--- config.mk ---
export PLATFORM = ihp-sg13g2
export DESIGN_NAME = jk_cmd_sequencer
export DESIGN_NICKNAME = d
export VERILOG_FILES = /design/src/rtl/jk_cmd_sequencer.sv
export SDC_FILE = /design/constraint.sdc
export NUM_CORES = 1
export LEC_CHECK = 0
export BUFFER_PORTS_ARGS = -buffer_cell sg13g2_buf_2
export CORE_MARGIN = 20
export CORE_UTILIZATION = 35
export DETAILED_ROUTE_END_ITERATION = 8
export SETUP_SLACK_MARGIN = 0.02
export SLEW_MARGIN = 40
export SYNTH_ARGS = -nofsm -noshare
export SYNTH_HDL_FRONTEND = slang
export SYNTH_SLANG_ARGS = --single-unit
--- constraint.sdc ---
create_clock -name clk -period 1.1 [get_ports clk]
set_clock_uncertainty 0.1 [all_clocks]
set_input_delay 0.055 -clock clk [delete_from_list [all_inputs] [get_ports clk]]
set_output_delay 0.055 -clock clk [all_outputs]
set_load 0.03 [all_outputs]
--- src/rtl/jk_cmd_sequencer.sv ---
// Buffers JK commands in a small FIFO and replays them as j/k/en with setup, enable and hold windows.
// Define JKSEQ_TOGGLE_GUARD_EN to give toggle commands a single-cycle enable window.
module jk_cmd_sequencer #(
  parameter int DEPTH     = 4,
  parameter int SETUP_CYC = 1,
  parameter int EN_CYC    = 1,
  parameter int HOLD_CYC  = 1
) (
  input  logic                     clk,
  input  logic                     reset,
  input  logic                     cmd_valid,
  input  logic [1:0]               cmd,
  output logic                     cmd_ready,
  output logic                     j,
  output logic                     k,
  output logic                     en,
  output logic                     busy,
  output logic [$clog2(DEPTH):0]   fifo_count,
  output logic                     q_model
);

  localparam int AW     = $clog2(DEPTH);
  localparam int CW     = AW + 1;
  localparam int MAX_SE = (SETUP_CYC > EN_CYC) ? SETUP_CYC : EN_CYC;
  localparam int MAXC   = (MAX_SE > HOLD_CYC) ? MAX_SE : HOLD_CYC;
  localparam int PW     = $clog2(MAXC) + 1;

  localparam logic [CW-1:0] FULL     = CW'(DEPTH);
  localparam logic [PW-1:0] SETUP_LD = PW'(SETUP_CYC - 1);
  localparam logic [PW-1:0] EN_LD    = PW'(EN_CYC - 1);
  localparam logic [PW-1:0] HOLD_LD  = PW'(HOLD_CYC - 1);
  localparam logic [PW-1:0] GAP_LD   = PW'(1);

`ifdef JKSEQ_TOGGLE_GUARD_EN
  localparam bit TOGGLE_GUARD = 1'b1;
`else
  localparam bit TOGGLE_GUARD = 1'b0;
`endif

  typedef enum logic [1:0] {S_IDLE, S_SETUP, S_ENABLE, S_HOLD} state_t;

  state_t          state_q;
  logic [PW-1:0]   phase_q;
  logic            j_q, k_q, en_q, q_q;
  logic [1:0]      mem_q [DEPTH];
  logic [AW-1:0]   wr_ptr_q, rd_ptr_q;
  logic [CW-1:0]   count_q, count_d;
  logic            push, pop;
  logic [1:0]      head;

  function automatic logic [PW-1:0] en_load(input logic [1:0] c);
    return (TOGGLE_GUARD && (c == 2'b11)) ? '0 : EN_LD;
  endfunction

  function automatic logic jk_next(input logic q, input logic jj, input logic kk);
    case ({jj, kk})
      2'b01:   return 1'b0;
      2'b10:   return 1'b1;
      2'b11:   return ~q;
      default: return q;
    endcase
  endfunction

  // No push-through: a full FIFO refuses even when a pop lands on the same edge.
  assign cmd_ready = !reset && (count_q < FULL);
  assign push      = cmd_valid && cmd_ready;
  assign pop       = (state_q == S_IDLE) && (phase_q == '0) && (count_q != '0);
  assign count_d   = count_q + CW'(push) - CW'(pop);
  assign head      = mem_q[rd_ptr_q];

  always_ff @(posedge clk) begin
    if (reset) begin
      wr_ptr_q <= '0;
      rd_ptr_q <= '0;
      count_q  <= '0;
    end else begin
      if (push) begin
        mem_q[wr_ptr_q] <= cmd;
        wr_ptr_q        <= wr_ptr_q + 1'b1;
      end
      if (pop) rd_ptr_q <= rd_ptr_q + 1'b1;
      count_q <= count_d;
    end
  end

  // Returning to IDLE loads a one-cycle gap so every command costs 2+SETUP+EN+HOLD cycles.
  always_ff @(posedge clk) begin
    if (reset) begin
      state_q <= S_IDLE;
      phase_q <= '0;
      j_q     <= 1'b0;
      k_q     <= 1'b0;
      en_q    <= 1'b0;
      q_q     <= 1'b0;
    end else begin
      case (state_q)
        S_IDLE: begin
          if (phase_q != '0) begin
            phase_q <= phase_q - 1'b1;
          end else if (pop) begin
            {j_q, k_q} <= head;
            if (SETUP_CYC > 0) begin
              state_q <= S_SETUP;
              phase_q <= SETUP_LD;
            end else begin
              state_q <= S_ENABLE;
              en_q    <= 1'b1;
              phase_q <= en_load(head);
            end
          end
        end
        S_SETUP: begin
          if (phase_q != '0) begin
            phase_q <= phase_q - 1'b1;
          end else begin
            state_q <= S_ENABLE;
            en_q    <= 1'b1;
            phase_q <= en_load({j_q, k_q});
          end
        end
        S_ENABLE: begin
          q_q <= jk_next(q_q, j_q, k_q);
          if (phase_q != '0) begin
            phase_q <= phase_q - 1'b1;
          end else begin
            en_q <= 1'b0;
            if (HOLD_CYC > 0) begin
              state_q <= S_HOLD;
              phase_q <= HOLD_LD;
            end else begin
              state_q <= S_IDLE;
              j_q     <= 1'b0;
              k_q     <= 1'b0;
              phase_q <= GAP_LD;
            end
          end
        end
        S_HOLD: begin
          if (phase_q != '0) begin
            phase_q <= phase_q - 1'b1;
          end else begin
            state_q <= S_IDLE;
            j_q     <= 1'b0;
            k_q     <= 1'b0;
            phase_q <= GAP_LD;
          end
        end
        default: state_q <= S_IDLE;
      endcase
    end
  end

  assign j          = j_q;
  assign k          = k_q;
  assign en         = en_q;
  assign q_model    = q_q;
  assign fifo_count = count_q;
  assign busy       = (state_q != S_IDLE) || (count_q != '0);

endmodule

# Word-level counts from Yosys, hierarchy flattened

Memories as Yosys holds them, arrays and structs flattened. A register that Yosys moved wholly into a read port is not among the register bits.
Cells that the tools add are included.

Add/subtract/negate cells: 5
Magnitude comparators: 1
Reductions and logical operators: 17
Mux-type cells: 24
Bitwise operators: 2
Equality and inequality tests: 11

Operator list:

| operator                                                         | count |
|---|---|
| 2-bit 2-to-1 mux                                                 | 7 |
| 1-bit 2-to-1 mux                                                 | 11 |
| 2-bit inequality test (second input constant)                    | 5 |
| 2-bit == test (second input constant)                            | 4 |
| 1-bit case mux with 2 select lines                               | 4 |
| 2-bit case mux with 4 select lines                               | 1 |
| 2-bit nonzero test                                               | 3 |
| 3-bit nonzero test                                               | 2 |
| 5-bit AND reduction                                              | 1 |
| 2-bit by 1-bit adder with 2-bit output (second input constant)   | 2 |
| 2-bit by 1-bit == test with 1-bit output (second input constant) | 2 |
| 1-bit logical AND                                                | 4 |
| 4-bit AND reduction                                              | 1 |
| 3-bit by 1-bit adder with 3-bit output                           | 1 |
| 3-bit < comparator (second input constant)                       | 1 |
| 1-bit case mux with 3 select lines                               | 1 |
| 3-bit AND reduction                                              | 1 |
| 3-bit OR reduction                                               | 1 |
| 3-bit by 1-bit subtractor with 3-bit output                      | 1 |
| 2-bit zero test                                                  | 1 |
| 1-bit NOT                                                        | 2 |
| 2-bit AND reduction                                              | 1 |
| 1-bit zero test                                                  | 1 |
| 1-bit logical OR                                                 | 1 |
| 1-bit subtractor (second input constant)                         | 1 |

Memories kept: 1
Memory bits (writable): 8
Register bits: 14
Logic and storage cells: 70

Memories:

| name  | depth | bits a word | rd ports | clocked after memory_dff | wr ports | line | text |
|---|---|---|---|---|---|---|---|
| mem_q | 4     | 2           | 1        | 1                        | 1        | 45   | `logic [1:0] mem_q [DEPTH];` |

# Depth between registers and ports, before layout

Gate-level depths: netlist (run 1).

Word-level depth: 6
Mapped depth: 5
Depth with buffers taken out: 4

# Least setup slack after synthesis (run 1)

OpenSTA, ideal clock, no wires.

Path kind: register -> register
From: register count_q[2], in the netlist fifo_count[2]
To: memory mem_q[0][0]
Stages on the path, launching flop included: 5
Clock period less this slack: 1142 ps
Arrival time: 920 ps
Setup slack: -42 ps
Cells stage by stage: dfrbpq_1 > nor2_2 > nand2_1 > nor3_2 > mux2_1

Longest elaborated chain between the ends: 6

RTL lines:

| what                                   | line | text |
|---|---|---|
| start: declaration                     | 47   | `logic [CW-1:0] count_q, count_d;` |
| start signal: assignment               | 82   | `count_q <= count_d;` |
| 3-bit < comparator                     | 65   | `assign cmd_ready = !reset && (count_q < FULL);` |
| 1-bit logical AND                      | 65   |  |
| via cmd_ready                          | 13   | `output logic cmd_ready,` |
| 1-bit logical AND                      | 66   | `assign push = cmd_valid && cmd_ready;` |
| 1-bit 2-to-1 mux                       | 77   | `if (push) begin` |
| 1-bit 2-to-1 mux                       | 72   | `if (reset) begin` |
| 1-bit 2-to-1 mux (not written as such) | 78   | `mem_q[wr_ptr_q] <= cmd;` |
| end: declaration                       | 45   |  |

The timed path passes the listed nets, and every way through them passes these cells.

# Worst setup path in the final report (run 1)

From: register count_q[2], in the netlist fifo_count[2]
To: register count_q[0], in the netlist fifo_count[0]

Longest elaborated chain between the ends: 5

RTL lines:

| what                                            | line | text |
|---|---|---|
| 3-bit < comparator                              | 65   |  |
| 1-bit logical AND                               | 65   |  |
| 1-bit logical AND                               | 66   |  |
| 3-bit by 1-bit adder with 3-bit output          | 68   | `assign count_d = count_q + CW'(push) - CW'(pop);` |
| 3-bit by 1-bit subtractor with 3-bit output (*) | 68   |  |

Every way passes the cells marked *; elsewhere a longest branch is shown, timed or not.
A chain may end at the register's enable or synchronous reset.

==> results of run 1 <==
-- synthesized netlist by cell type (all sizes together) --
cell / instances
mux2: 10
and3: 2
nand2b: 3
o21ai: 6
xor2: 1
or3: 1
a21oi: 6
nor3: 3
or2: 1
buf: 3
xnor2: 3
dfrbpq: 24
nand4: 2
inv: 5
nor4: 1
a22oi: 1
nand3: 5
nor2b: 3
a21o: 2
mux4: 2
nor2: 10
nand3b: 2
and2: 1
tiehi: 1
nand2: 7
-- layout make-up --
| class | instances | area (um^2) |
|---|---|---|
| Fill cell | 332 | 2950 |
| Sequential cell | 24 | 1180 |
| Multi-Input combinational cell | 72 | 856 |
| Timing Repair Buffer | 25 | 232 |
| Tie cell | 24 | 174 |
| Clock buffer | 8 | 94.3 |
| Inverter | 5 | 27.2 |
-- worst paths after layout --
kind / cells past startpoint / to / start
worst max-delay path: 5 / fifo_count[0]$_SDFF_PP0_ / fifo_count[2]$_SDFF_PP0_
worst min-delay path: 3 / j$_SDFFE_PP0P_ / reset
worst max register to register: 5 / fifo_count[0]$_SDFF_PP0_ / fifo_count[2]$_SDFF_PP0_
worst min register to register: 2 / j$_SDFFE_PP0P_ / j$_SDFFE_PP0P_
-- worst max-delay path, cell delays in order, from the launching register on --
cell,delay [ns]
dfrbpq_2,0.21
nor2_2,0.15
buf_1,0.13
nand3_1,0.11
and3_1,0.11
nor3_1,0.09
-- repair_timing --
action	in CTS	in global routing
hold buffers	3	0
endpoints found under the setup margin	0	1
resized for setup	0	2
endpoints found under the hold margin	10	0
-- where the power goes --
part,internal (W),switching [W]
combinational,0.000401,0.000459
sequential,0.00150,0.0000995
clock,0.000198,0.000198
total,0.00210,0.000756
-- metal layers --
layer / track usage (%) / up-vias / share of wire [%]
Metal3: 5.41 / 15 / 42
Metal1: - / 467 / -
Metal5: 0 / - / 0
Metal2: 9.21 / 362 / 56
Metal4: 0 / 0 / 1.9
-- flip-flops by register name, indices dropped and copies added, names as in the netlist, named ones only --
signal,count
k,1
en,1
j,1
fifo_count,3
wr_ptr_q,2
q_model,1
state_q,2
mem_q,8
phase_q,1
rd_ptr_q,2
-- through the flow --
step	instance area, um^2	cells	hold WS, ns	utilization (%)	setup WS (ns)
floorplan	2270	128	0.0798	-	0.0213
global placement	2410	147	0.156	43.7	0.141
detailed placement	2410	147	0.161	43.7	0.114
CTS	2550	158	0.0129	46.3	0.0578
global route	2560	158	0.0177	46.5	0.0236
finish	2560	158	0.0181	46.5	0.0799
-- cells by family after synthesis --
logic type             synth area share, %
other                                0.347
flip-flops                            56.2
AND/OR/NAND/NOR                       18.3
XOR/XNOR                              2.78
AO/OA/AOI/OAI                         6.94
multiplexers                          12.3
buffers and inverters                 3.12
==> metrics.txt, run 1 <==
outcome=finished clean; Die ar.=0.0138 mm^2; setup TNS=0 ns; Yosys top cell by area=dfrbpq_1; PD cells=1110 mW/mm^2; HPWL after detailed placement=2.50 mm; critical path peak fanout=7; routed wire length=3.21 mm; RSZ-0062 raised after global routing=false; Post-CTS Setup Repair Bufs=0; share of cells above drive strength 1=16.5%; vias in the first global route=896; commonest non-fill, non-tap cell in the layout=tiehi; Yosys top cell area share=56.2%; syn avg cell area=19.9 um^2; Syn Inst Count=105; CTS root buffer=buf_4; Area Growth Syn to Fin=22.6%; Slew @ Worst Pin=between 0.15 and 0.2 ns; Hold WC Path Type=primary input to flop; GP Congestion=0.480; critical path launch point type=flop; DR WL/cell=20.3 um; initial antenna violation count=0; most frequent cells in the layout=tiehi, dfrbpq_1, buf_2; Die Span Y=117 um; Port Buffers=13; Max clock buf depth=2; TritonCTS clock tree=done; post-DR vias/cell=5.34; crit path DAT=0.99 ns; Tot Pwr=0.00286 W; initial detailed-routing violation count=66; overall routing resource usage=3.54%; Initial DRT Pass Iterations=4; register bit total from synthesis=24; CTS clk-pin slew, worst paths=0.05 ns; Net count, final=162; Reg2Reg Setup Slack=about 0.08 ns; tapcells inserted=0; Tcrit/Tclk final=92.7%; CTS buffer count=5; Rel. slew slack=92.3%; wire length on Metal2=1.81 mm; number of distinct library cells after synthesis=28; Core Area=0.00552 mm^2; mapped cell area=0.00209 mm^2; Max VDD drop=9.67 mV; # setup viols final=0; Synth area leaders=dfrbpq_1, mux2_1, mux4_1, nor2_1, a21oi_1; H-tree depth=2; Hold Violations, Final=0; drt drc=0; Clock Latency Late Sink=0.19 ns; Metal4 routed WL=60 um; Ys Warns=1; min cycle time layout=just over 1 ns; Pleak=195 nW; wire length on Metal3=1.34 mm; worst endpoint required time=1.07 ns; boundary pin count=14; FP Rows=19; Final ANT Viol Nets=0; antenna cell count=0; clk sink count=24; max-fanout violation count=0; Initial Util=37.9%; grt total ovfl=0; Pins Over Slew Limit=0; Max Freq=between 900 and 1000 MHz; routed via count=around 840; crit end category=flop; register area share after synthesis=56.2%; MaxCap Viol Count=0; Die W=117 um; largest net degree at the start of global routing=9; crit path kind=flop to flop; first-pass GRT wire length=5.26 mm
(Power assumes the default switching activity.)
==> inputs of run 2 (changes only) <==
--- a/config.mk
+++ b/config.mk
@@ -6,7 +6,6 @@
 export NUM_CORES = 1
 export LEC_CHECK = 0
 export BUFFER_PORTS_ARGS = -buffer_cell sg13g2_buf_2
-export CORE_MARGIN = 20
 export CORE_UTILIZATION = 35
 export DETAILED_ROUTE_END_ITERATION = 8
 export SETUP_SLACK_MARGIN = 0.02
==> constraint.sdc (replaced) <==
create_clock -name clk -period 1.03 [get_ports clk]
set_clock_uncertainty 0.1 [all_clocks]
set_input_delay 0.0515 -clock clk [delete_from_list [all_inputs] [get_ports clk]]
set_output_delay 0.0515 -clock clk [all_outputs]
set_load 0.03 [all_outputs]
==> run 2 against run 1 <==
Worst setup slack got worse by 0.062 ns. Via count increased by 6.0%. Global-route usage increased by 0.35 points. Clock-buffer cell count unchanged. Register-to-register slack got worse by 0.06 ns. Final cell count increased by 8.9%. Hold slack improved by 0.022 ns. Sequential power increased by 6%. Critical path type unchanged.
==> metrics.txt, run 2 (synthesis results as in run 1) <==
outcome=finished clean; HPWL after detailed placement=2.42 mm (-3.1%); CTS clk-pin slew, worst paths=0.05 ns (about the same); Final ANT Viol Nets=0 (unchanged); CTS buffer count=5 (unchanged); routed wire length=3.22 mm (+0.56%); GP Congestion=0.446 (-7.1%); Die Span Y=112 um (-4.3%); Die W=112 um (-4.3%); post-DR vias/cell=5.20 (-2.6%); critical path launch point type=flop; clk sink count=24 (unchanged); max-fanout violation count=0 (unchanged); Max VDD drop=10.6 mV (+9.8%); # setup viols final=0 (unchanged); Min Hold Slack=0.0396 ns (+0.0216 ns); drt drc=0 (unchanged); Tot Pwr=0.00319 W (+12%); max reg flops=8 (unchanged); initial antenna violation count=0 (unchanged); RSZ-0062 raised after global routing=true; Max Freq=988 MHz (+0.79%); most frequent cells in the layout=tiehi, buf_1, dfrbpq_1; Initial DRT Pass Iterations=4 (unchanged); critical path peak fanout=7 (unchanged); crit path DAT=0.99 ns (about the same); grt total ovfl=0 (unchanged); worst setup path startpoint=fifo_count[2]$_SDFF_PP0_; MaxCap Viol Count=0 (unchanged); PD cells=1180 mW/mm^2 (+6.0%); Hold WC Path Type=primary input to flop; Hold Violations, Final=0 (unchanged); worst endpoint required time=1.00 ns (-0.07 ns); antenna cell count=0 (unchanged); Reg2Reg Setup Slack=0.02 ns (-0.06 ns); min cycle time layout=1.01 ns (-0.00803 ns); Max clock buf depth=2 (unchanged); tapcells inserted=0 (unchanged); routed via count=895 (+6.0%); overall routing resource usage=3.89% (+0.35 points); share of cells above drive strength 1=18.6% (+2.1 points); Pins Over Slew Limit=0 (unchanged); Die ar.=0.0126 mm^2 (-8.3%); Clock Latency Late Sink=0.19 ns (about the same); CTS root buffer=buf_4; Reg with most FFs=mem_q; Net count, final=176 (+8.6%); DR WL/cell=18.7 um (-7.6%); vias in the first global route=895 (-0.11%); Setup crit end=mem_q[0][0]$_DFFE_PP_; reg2reg start=fifo_count[2]$_SDFF_PP0_; Setup WS pre-CTS=0.00877 ns (-0.106 ns); Pleak=205 nW (+5.5%); worst reg2reg path depth=5 (unchanged); boundary pin count=14 (unchanged); initial detailed-routing violation count=53 (-20%); Core Area=0.00581 mm^2 (+5.3%); Port Buffers=13 (unchanged); first-pass GRT wire length=5.33 mm (+1.2%); TritonCTS clock tree=done; Layout fillers=345 (+3.9%); worst flop-to-flop path endpoint=mem_q[0][0]$_DFFE_PP_; FP Rows=20 (+1); worst setup margin=0.0179 ns (-0.0620 ns); Area Growth Syn to Fin=29.3%; Slew @ Worst Pin=0.200 ns (+0.00795 ns); crit end category=flop; crit path kind=flop to flop; Tcrit/Tclk final=98.3% (+5.5 points); Rel. slew slack=92.0% (-0.32 points); Initial Util=36.0% (-1.9 points); largest net degree at the start of global routing=9 (unchanged); H-tree depth=2 (unchanged)
==> run 2: per-stage QoR <==
step,instances,utilization [%],area [um^2],setup TNS [ns]
after floorplan,128,-,2270,-0.164
after global placement,148,41.7,2420,0
after detailed placement,148,41.7,2420,0
after CTS,167,45.3,2630,0
after global routing,172,46.6,2710,-0.0866
final,172,46.6,2710,0
==> run 2: worst min-delay path by stage <==
| stage | to | slack (ns) | cells after the start | from |
|---|---|---|---|---|
| 2_1_floorplan | phase_q$_SDFF_PP0_ | 0.08 | 2 | reset |
| 3_3_place_gp | mem_q[1][1]$_DFFE_PP_ | 0.18 | 2 | cmd[1] |
| 3_5_place_dp | mem_q[1][1]$_DFFE_PP_ | 0.18 | 2 | cmd[1] |
| 4_1_cts | wr_ptr_q[1]$_SDFFE_PP0P_ | 0.04 | 3 | reset |
| 5_1_grt | wr_ptr_q[0]$_SDFFE_PP0P_ | 0.04 | 4 | cmd_valid |
| 6_report | wr_ptr_q[0]$_SDFFE_PP0P_ | 0.04 | 4 | cmd_valid |
==> run 2: what timing repair did <==
item	in CTS	in global routing
gates resized for setup	2	7
setup buffers	9	5
pin swaps	1	4
hold buffers	2	0
endpoints found under the setup margin	4	10
hold endpoints to repair	8	0
==> run 2: worst max-delay path: stages (launching register included) <==
cell and delay [ns]:
dfrbpq_2 0.20, nor2_2 0.12, buf_1 0.11, nand2_2 0.06, nor3_2 0.12, mux2_1 0.19
==> run 2: area by class of cell <==
cell class / count / area [um^2] / area share (%)
Inverter: 5 / 27.2 / 1.01
Timing Repair Buffer: 39 / 359 / 13.3
Multi-Input combinational cell: 72 / 869 / 32.1
Clock buffer: 8 / 94.3 / 3.49
Sequential cell: 24 / 1180 / 43.7
Tie cell: 24 / 174 / 6.44
==> run 2: routing by layer <==
layer	routed length (um)	vias up	GRT usage, %
Metal5	0	-	0
Metal4	51	0	0
Metal3	1390	8	5.95
Metal2	1780	394	10.1
Metal1	-	493	-
==> run 2: power breakdown <==
| part | internal (W) | total, W | switching (W) |
|---|---|---|---|
| logic | 0.000548 | 0.00108 | 0.000531 |
| registers | 0.00161 | 0.00170 | 0.0000960 |
| clock network | 0.000212 | 0.000412 | 0.000200 |
| total | 0.00236 | 0.00319 | 0.000828 |
==> inputs of run 3 (changes only) <==
--- a/config.mk
+++ b/config.mk
@@ -6,7 +6,9 @@
 export NUM_CORES = 1
 export LEC_CHECK = 0
 export BUFFER_PORTS_ARGS = -buffer_cell sg13g2_buf_2
+export CORE_MARGIN = 25
 export CORE_UTILIZATION = 35
+export CTS_CLUSTER_DIAMETER = 80
 export DETAILED_ROUTE_END_ITERATION = 8
 export SETUP_SLACK_MARGIN = 0.02
 export SLEW_MARGIN = 40
==> run 3 against run 2 <==
The run now ends with negative setup slack unresolved. Via count fell by 2.8%. Die area increased by 28%. Non-clock buffer count stayed put. Global-route usage shrank 0.88 points. Sequential power about the same. Utilization is essentially flat. Clock-buffer cell count stayed put.
==> metrics.txt, run 3 (synthesis results as in run 1) <==
DR WL/cell=20.0 um (+6.6%); Setup WS pre-CTS=0.0122 ns (+0.00345 ns); Reg with most FFs=mem_q; Critical Path Slowest Stage Cell=dfrbpq_2; Pleak=206 nW (+0.54%); worst reg2reg path depth=6 (+1); max reg flops=8 (unchanged); # setup viols final=1 (+1); clk sink count=24 (unchanged); CTS buffer count=5 (unchanged); Tcrit/Tclk final=100% (+2.1 points); critical path peak fanout=4 (-3); Max Freq=967 MHz (-2.1%); Slew @ Worst Pin=0.147 ns (-0.0526 ns); tapcells inserted=0 (unchanged); Most common cell on crit path=buf_2; FP Rows=20 (unchanged); grt total ovfl=0 (unchanged); drt drc=0 (unchanged); CTS root buffer=buf_4; fin cells=172 (unchanged); min cycle time layout=1.03 ns (+0.0218 ns); post-DR vias/cell=5.06 (-2.8%); Hold WC Path Type=primary input to flop; share of cells above drive strength 1=22.1% (+3.5 points); commonest non-fill, non-tap cell in the layout=tiehi; Final ANT Viol Nets=0 (unchanged); CP Cell Sequence=or3_1 > buf_2 > buf_2 > and2_2 > xnor2_1 > nor2_1; HPWL after detailed placement=2.54 mm (+4.9%); Max VDD drop=8.51 mV (-20%); CTS clk-pin slew, worst paths=0.05 ns (about the same); boundary pin count=14 (unchanged); crit end category=flop; critical path depth in cells=6 (+1); wire length on Metal2=1.93 mm (+8.1%); crit path DAT=1.00 ns (about the same); hold-critical path depth=3 (-1); critical path launch point type=flop; overall routing resource usage=3.01% (-0.88 points); Core Area=0.00581 mm^2 (unchanged); Metal4 routed WL=23 um (-55%); critical path's top delay family=simple AND/OR/NAND/NOR gates; Reg2Reg Setup Slack=-0.004 ns (-0.02 ns); Pins Over Slew Limit=0 (unchanged); Die ar.=0.0162 mm^2 (+28%); Die W=127 um (+13%); Initial Util=36.0% (unchanged); wire length on Metal3=1.49 mm (+6.9%); GP Congestion=0.478 (+7.1%); MaxCap Viol Count=0 (unchanged); reg2reg start=fifo_count[0]$_SDFF_PP0_; Rel. slew slack=94.1% (+2.1 points); PD cells=1200 mW/mm^2 (+1.7%); H-tree depth=2 (unchanged); WP buf/inv=2 (+1); worst endpoint required time=1.00 ns (about the same); routed via count=870 (-2.8%); Net count, final=176 (unchanged); outcome=complete, but fails checks; initial antenna violation count=0 (unchanged); crit path kind=flop to flop; Hold Crit Start=reset; initial detailed-routing violation count=56 (+5.7%); WHS Endpoint=wr_ptr_q[1]$_SDFFE_PP0P_; largest net degree at the start of global routing=9 (unchanged); routed wire length=3.44 mm (+6.6%); Tot Pwr=0.00325 W (+1.8%); Max clock buf depth=2 (unchanged); worst flop-to-flop path endpoint=rd_ptr_q[0]$_SDFFE_PP0P_; Die Span Y=127 um (+13%); RSZ-0062 raised after global routing=true; max incr delay on CP=0.20 ns (about the same); vias in the first global route=901 (+0.67%); TritonCTS clock tree=done; setup TNS=-0.00393 ns (-0.00393 ns); antenna cell count=0 (unchanged); most frequent cells in the layout=tiehi, dfrbpq_1, buf_1; Clock Latency Late Sink=0.19 ns (about the same); worst setup margin=-0.00393 ns (-0.0218 ns); Initial DRT Pass Iterations=4 (unchanged); failing checks=negative setup slack; first-pass GRT wire length=5.26 mm (-1.2%); Port Buffers=13 (unchanged); Placed Cells incl. Taps=148 (unchanged); Layout fillers=342 (-0.87%); Area Growth Syn to Fin=29.4% (about the same); max-fanout violation count=0 (unchanged); Hold Violations, Final=0 (unchanged)
## run 3: layout make-up
type / instances / area [um^2] / area share (%)
clock buffers: 8 / 94.3 / 3.49
inverters: 5 / 27.2 / 1.01
multi-input cells: 72 / 880 / 32.5
flip-flops and latches: 24 / 1180 / 43.6
tie cells: 24 / 174 / 6.43
repair buffers: 39 / 350 / 12.9
## run 3: report_power, final
| part | switching, W | total, W | internal [W] |
|---|---|---|---|
| registers | 0.0000982 | 0.00170 | 0.00160 |
| logic | 0.000552 | 0.00112 | 0.000573 |
| clock network | 0.000209 | 0.000421 | 0.000212 |
## run 3: tightest hold or removal path, cell delays in order
cell,delay (ns)
buf_2,0.07
buf_1,0.14
a21oi_1,0.05
## run 3: how the worst max path moves through the flow
| stage | from | endpoint | slack [ns] |
|---|---|---|---|
| 6_report | fifo_count[0]$_SDFF_PP0_ | rd_ptr_q[0]$_SDFFE_PP0P_ | -0.004 |
| 2_1_floorplan | fifo_count[2]$_SDFF_PP0_ | mem_q[1][0]$_DFFE_PP_ | -0.05 |
| 3_5_place_dp | fifo_count[2]$_SDFF_PP0_ | fifo_count[0]$_SDFF_PP0_ | 0.01 |
| 5_1_grt | fifo_count[0]$_SDFF_PP0_ | rd_ptr_q[0]$_SDFFE_PP0P_ | -0.07 |
| 4_1_cts | fifo_count[2]$_SDFF_PP0_ | busy | -0.01 |
| 3_3_place_gp | fifo_count[2]$_SDFF_PP0_ | mem_q[2][0]$_DFFE_PP_ | 0.08 |
## run 3: layer usage
metal	up-vias	part of all wire [%]	global-route usage, %
Metal2	369	56	7.27
Metal5	-	0	0
Metal4	0	0.67	0
Metal1	493	-	-
Metal3	8	43	5.02
## run 3: repair_timing
action	CTS	global route
pin swaps	3	10
gates resized for setup	6	7
hold buffers	2	0
hold endpoints to repair	8	0
endpoints found under the setup margin	5	19
setup buffers	8	6
## run 3: metrics by stage
step	utilization, %	cell area [um^2]	hold WS, ns
2_1_floorplan	-	2270	0.0763
3_3_place_gp	41.7	2420	0.178
3_5_place_dp	41.7	2420	0.177
4_1_cts	45.3	2630	0.0352
5_1_grt	46.6	2710	0.0463
6_report	46.6	2710	0.0487
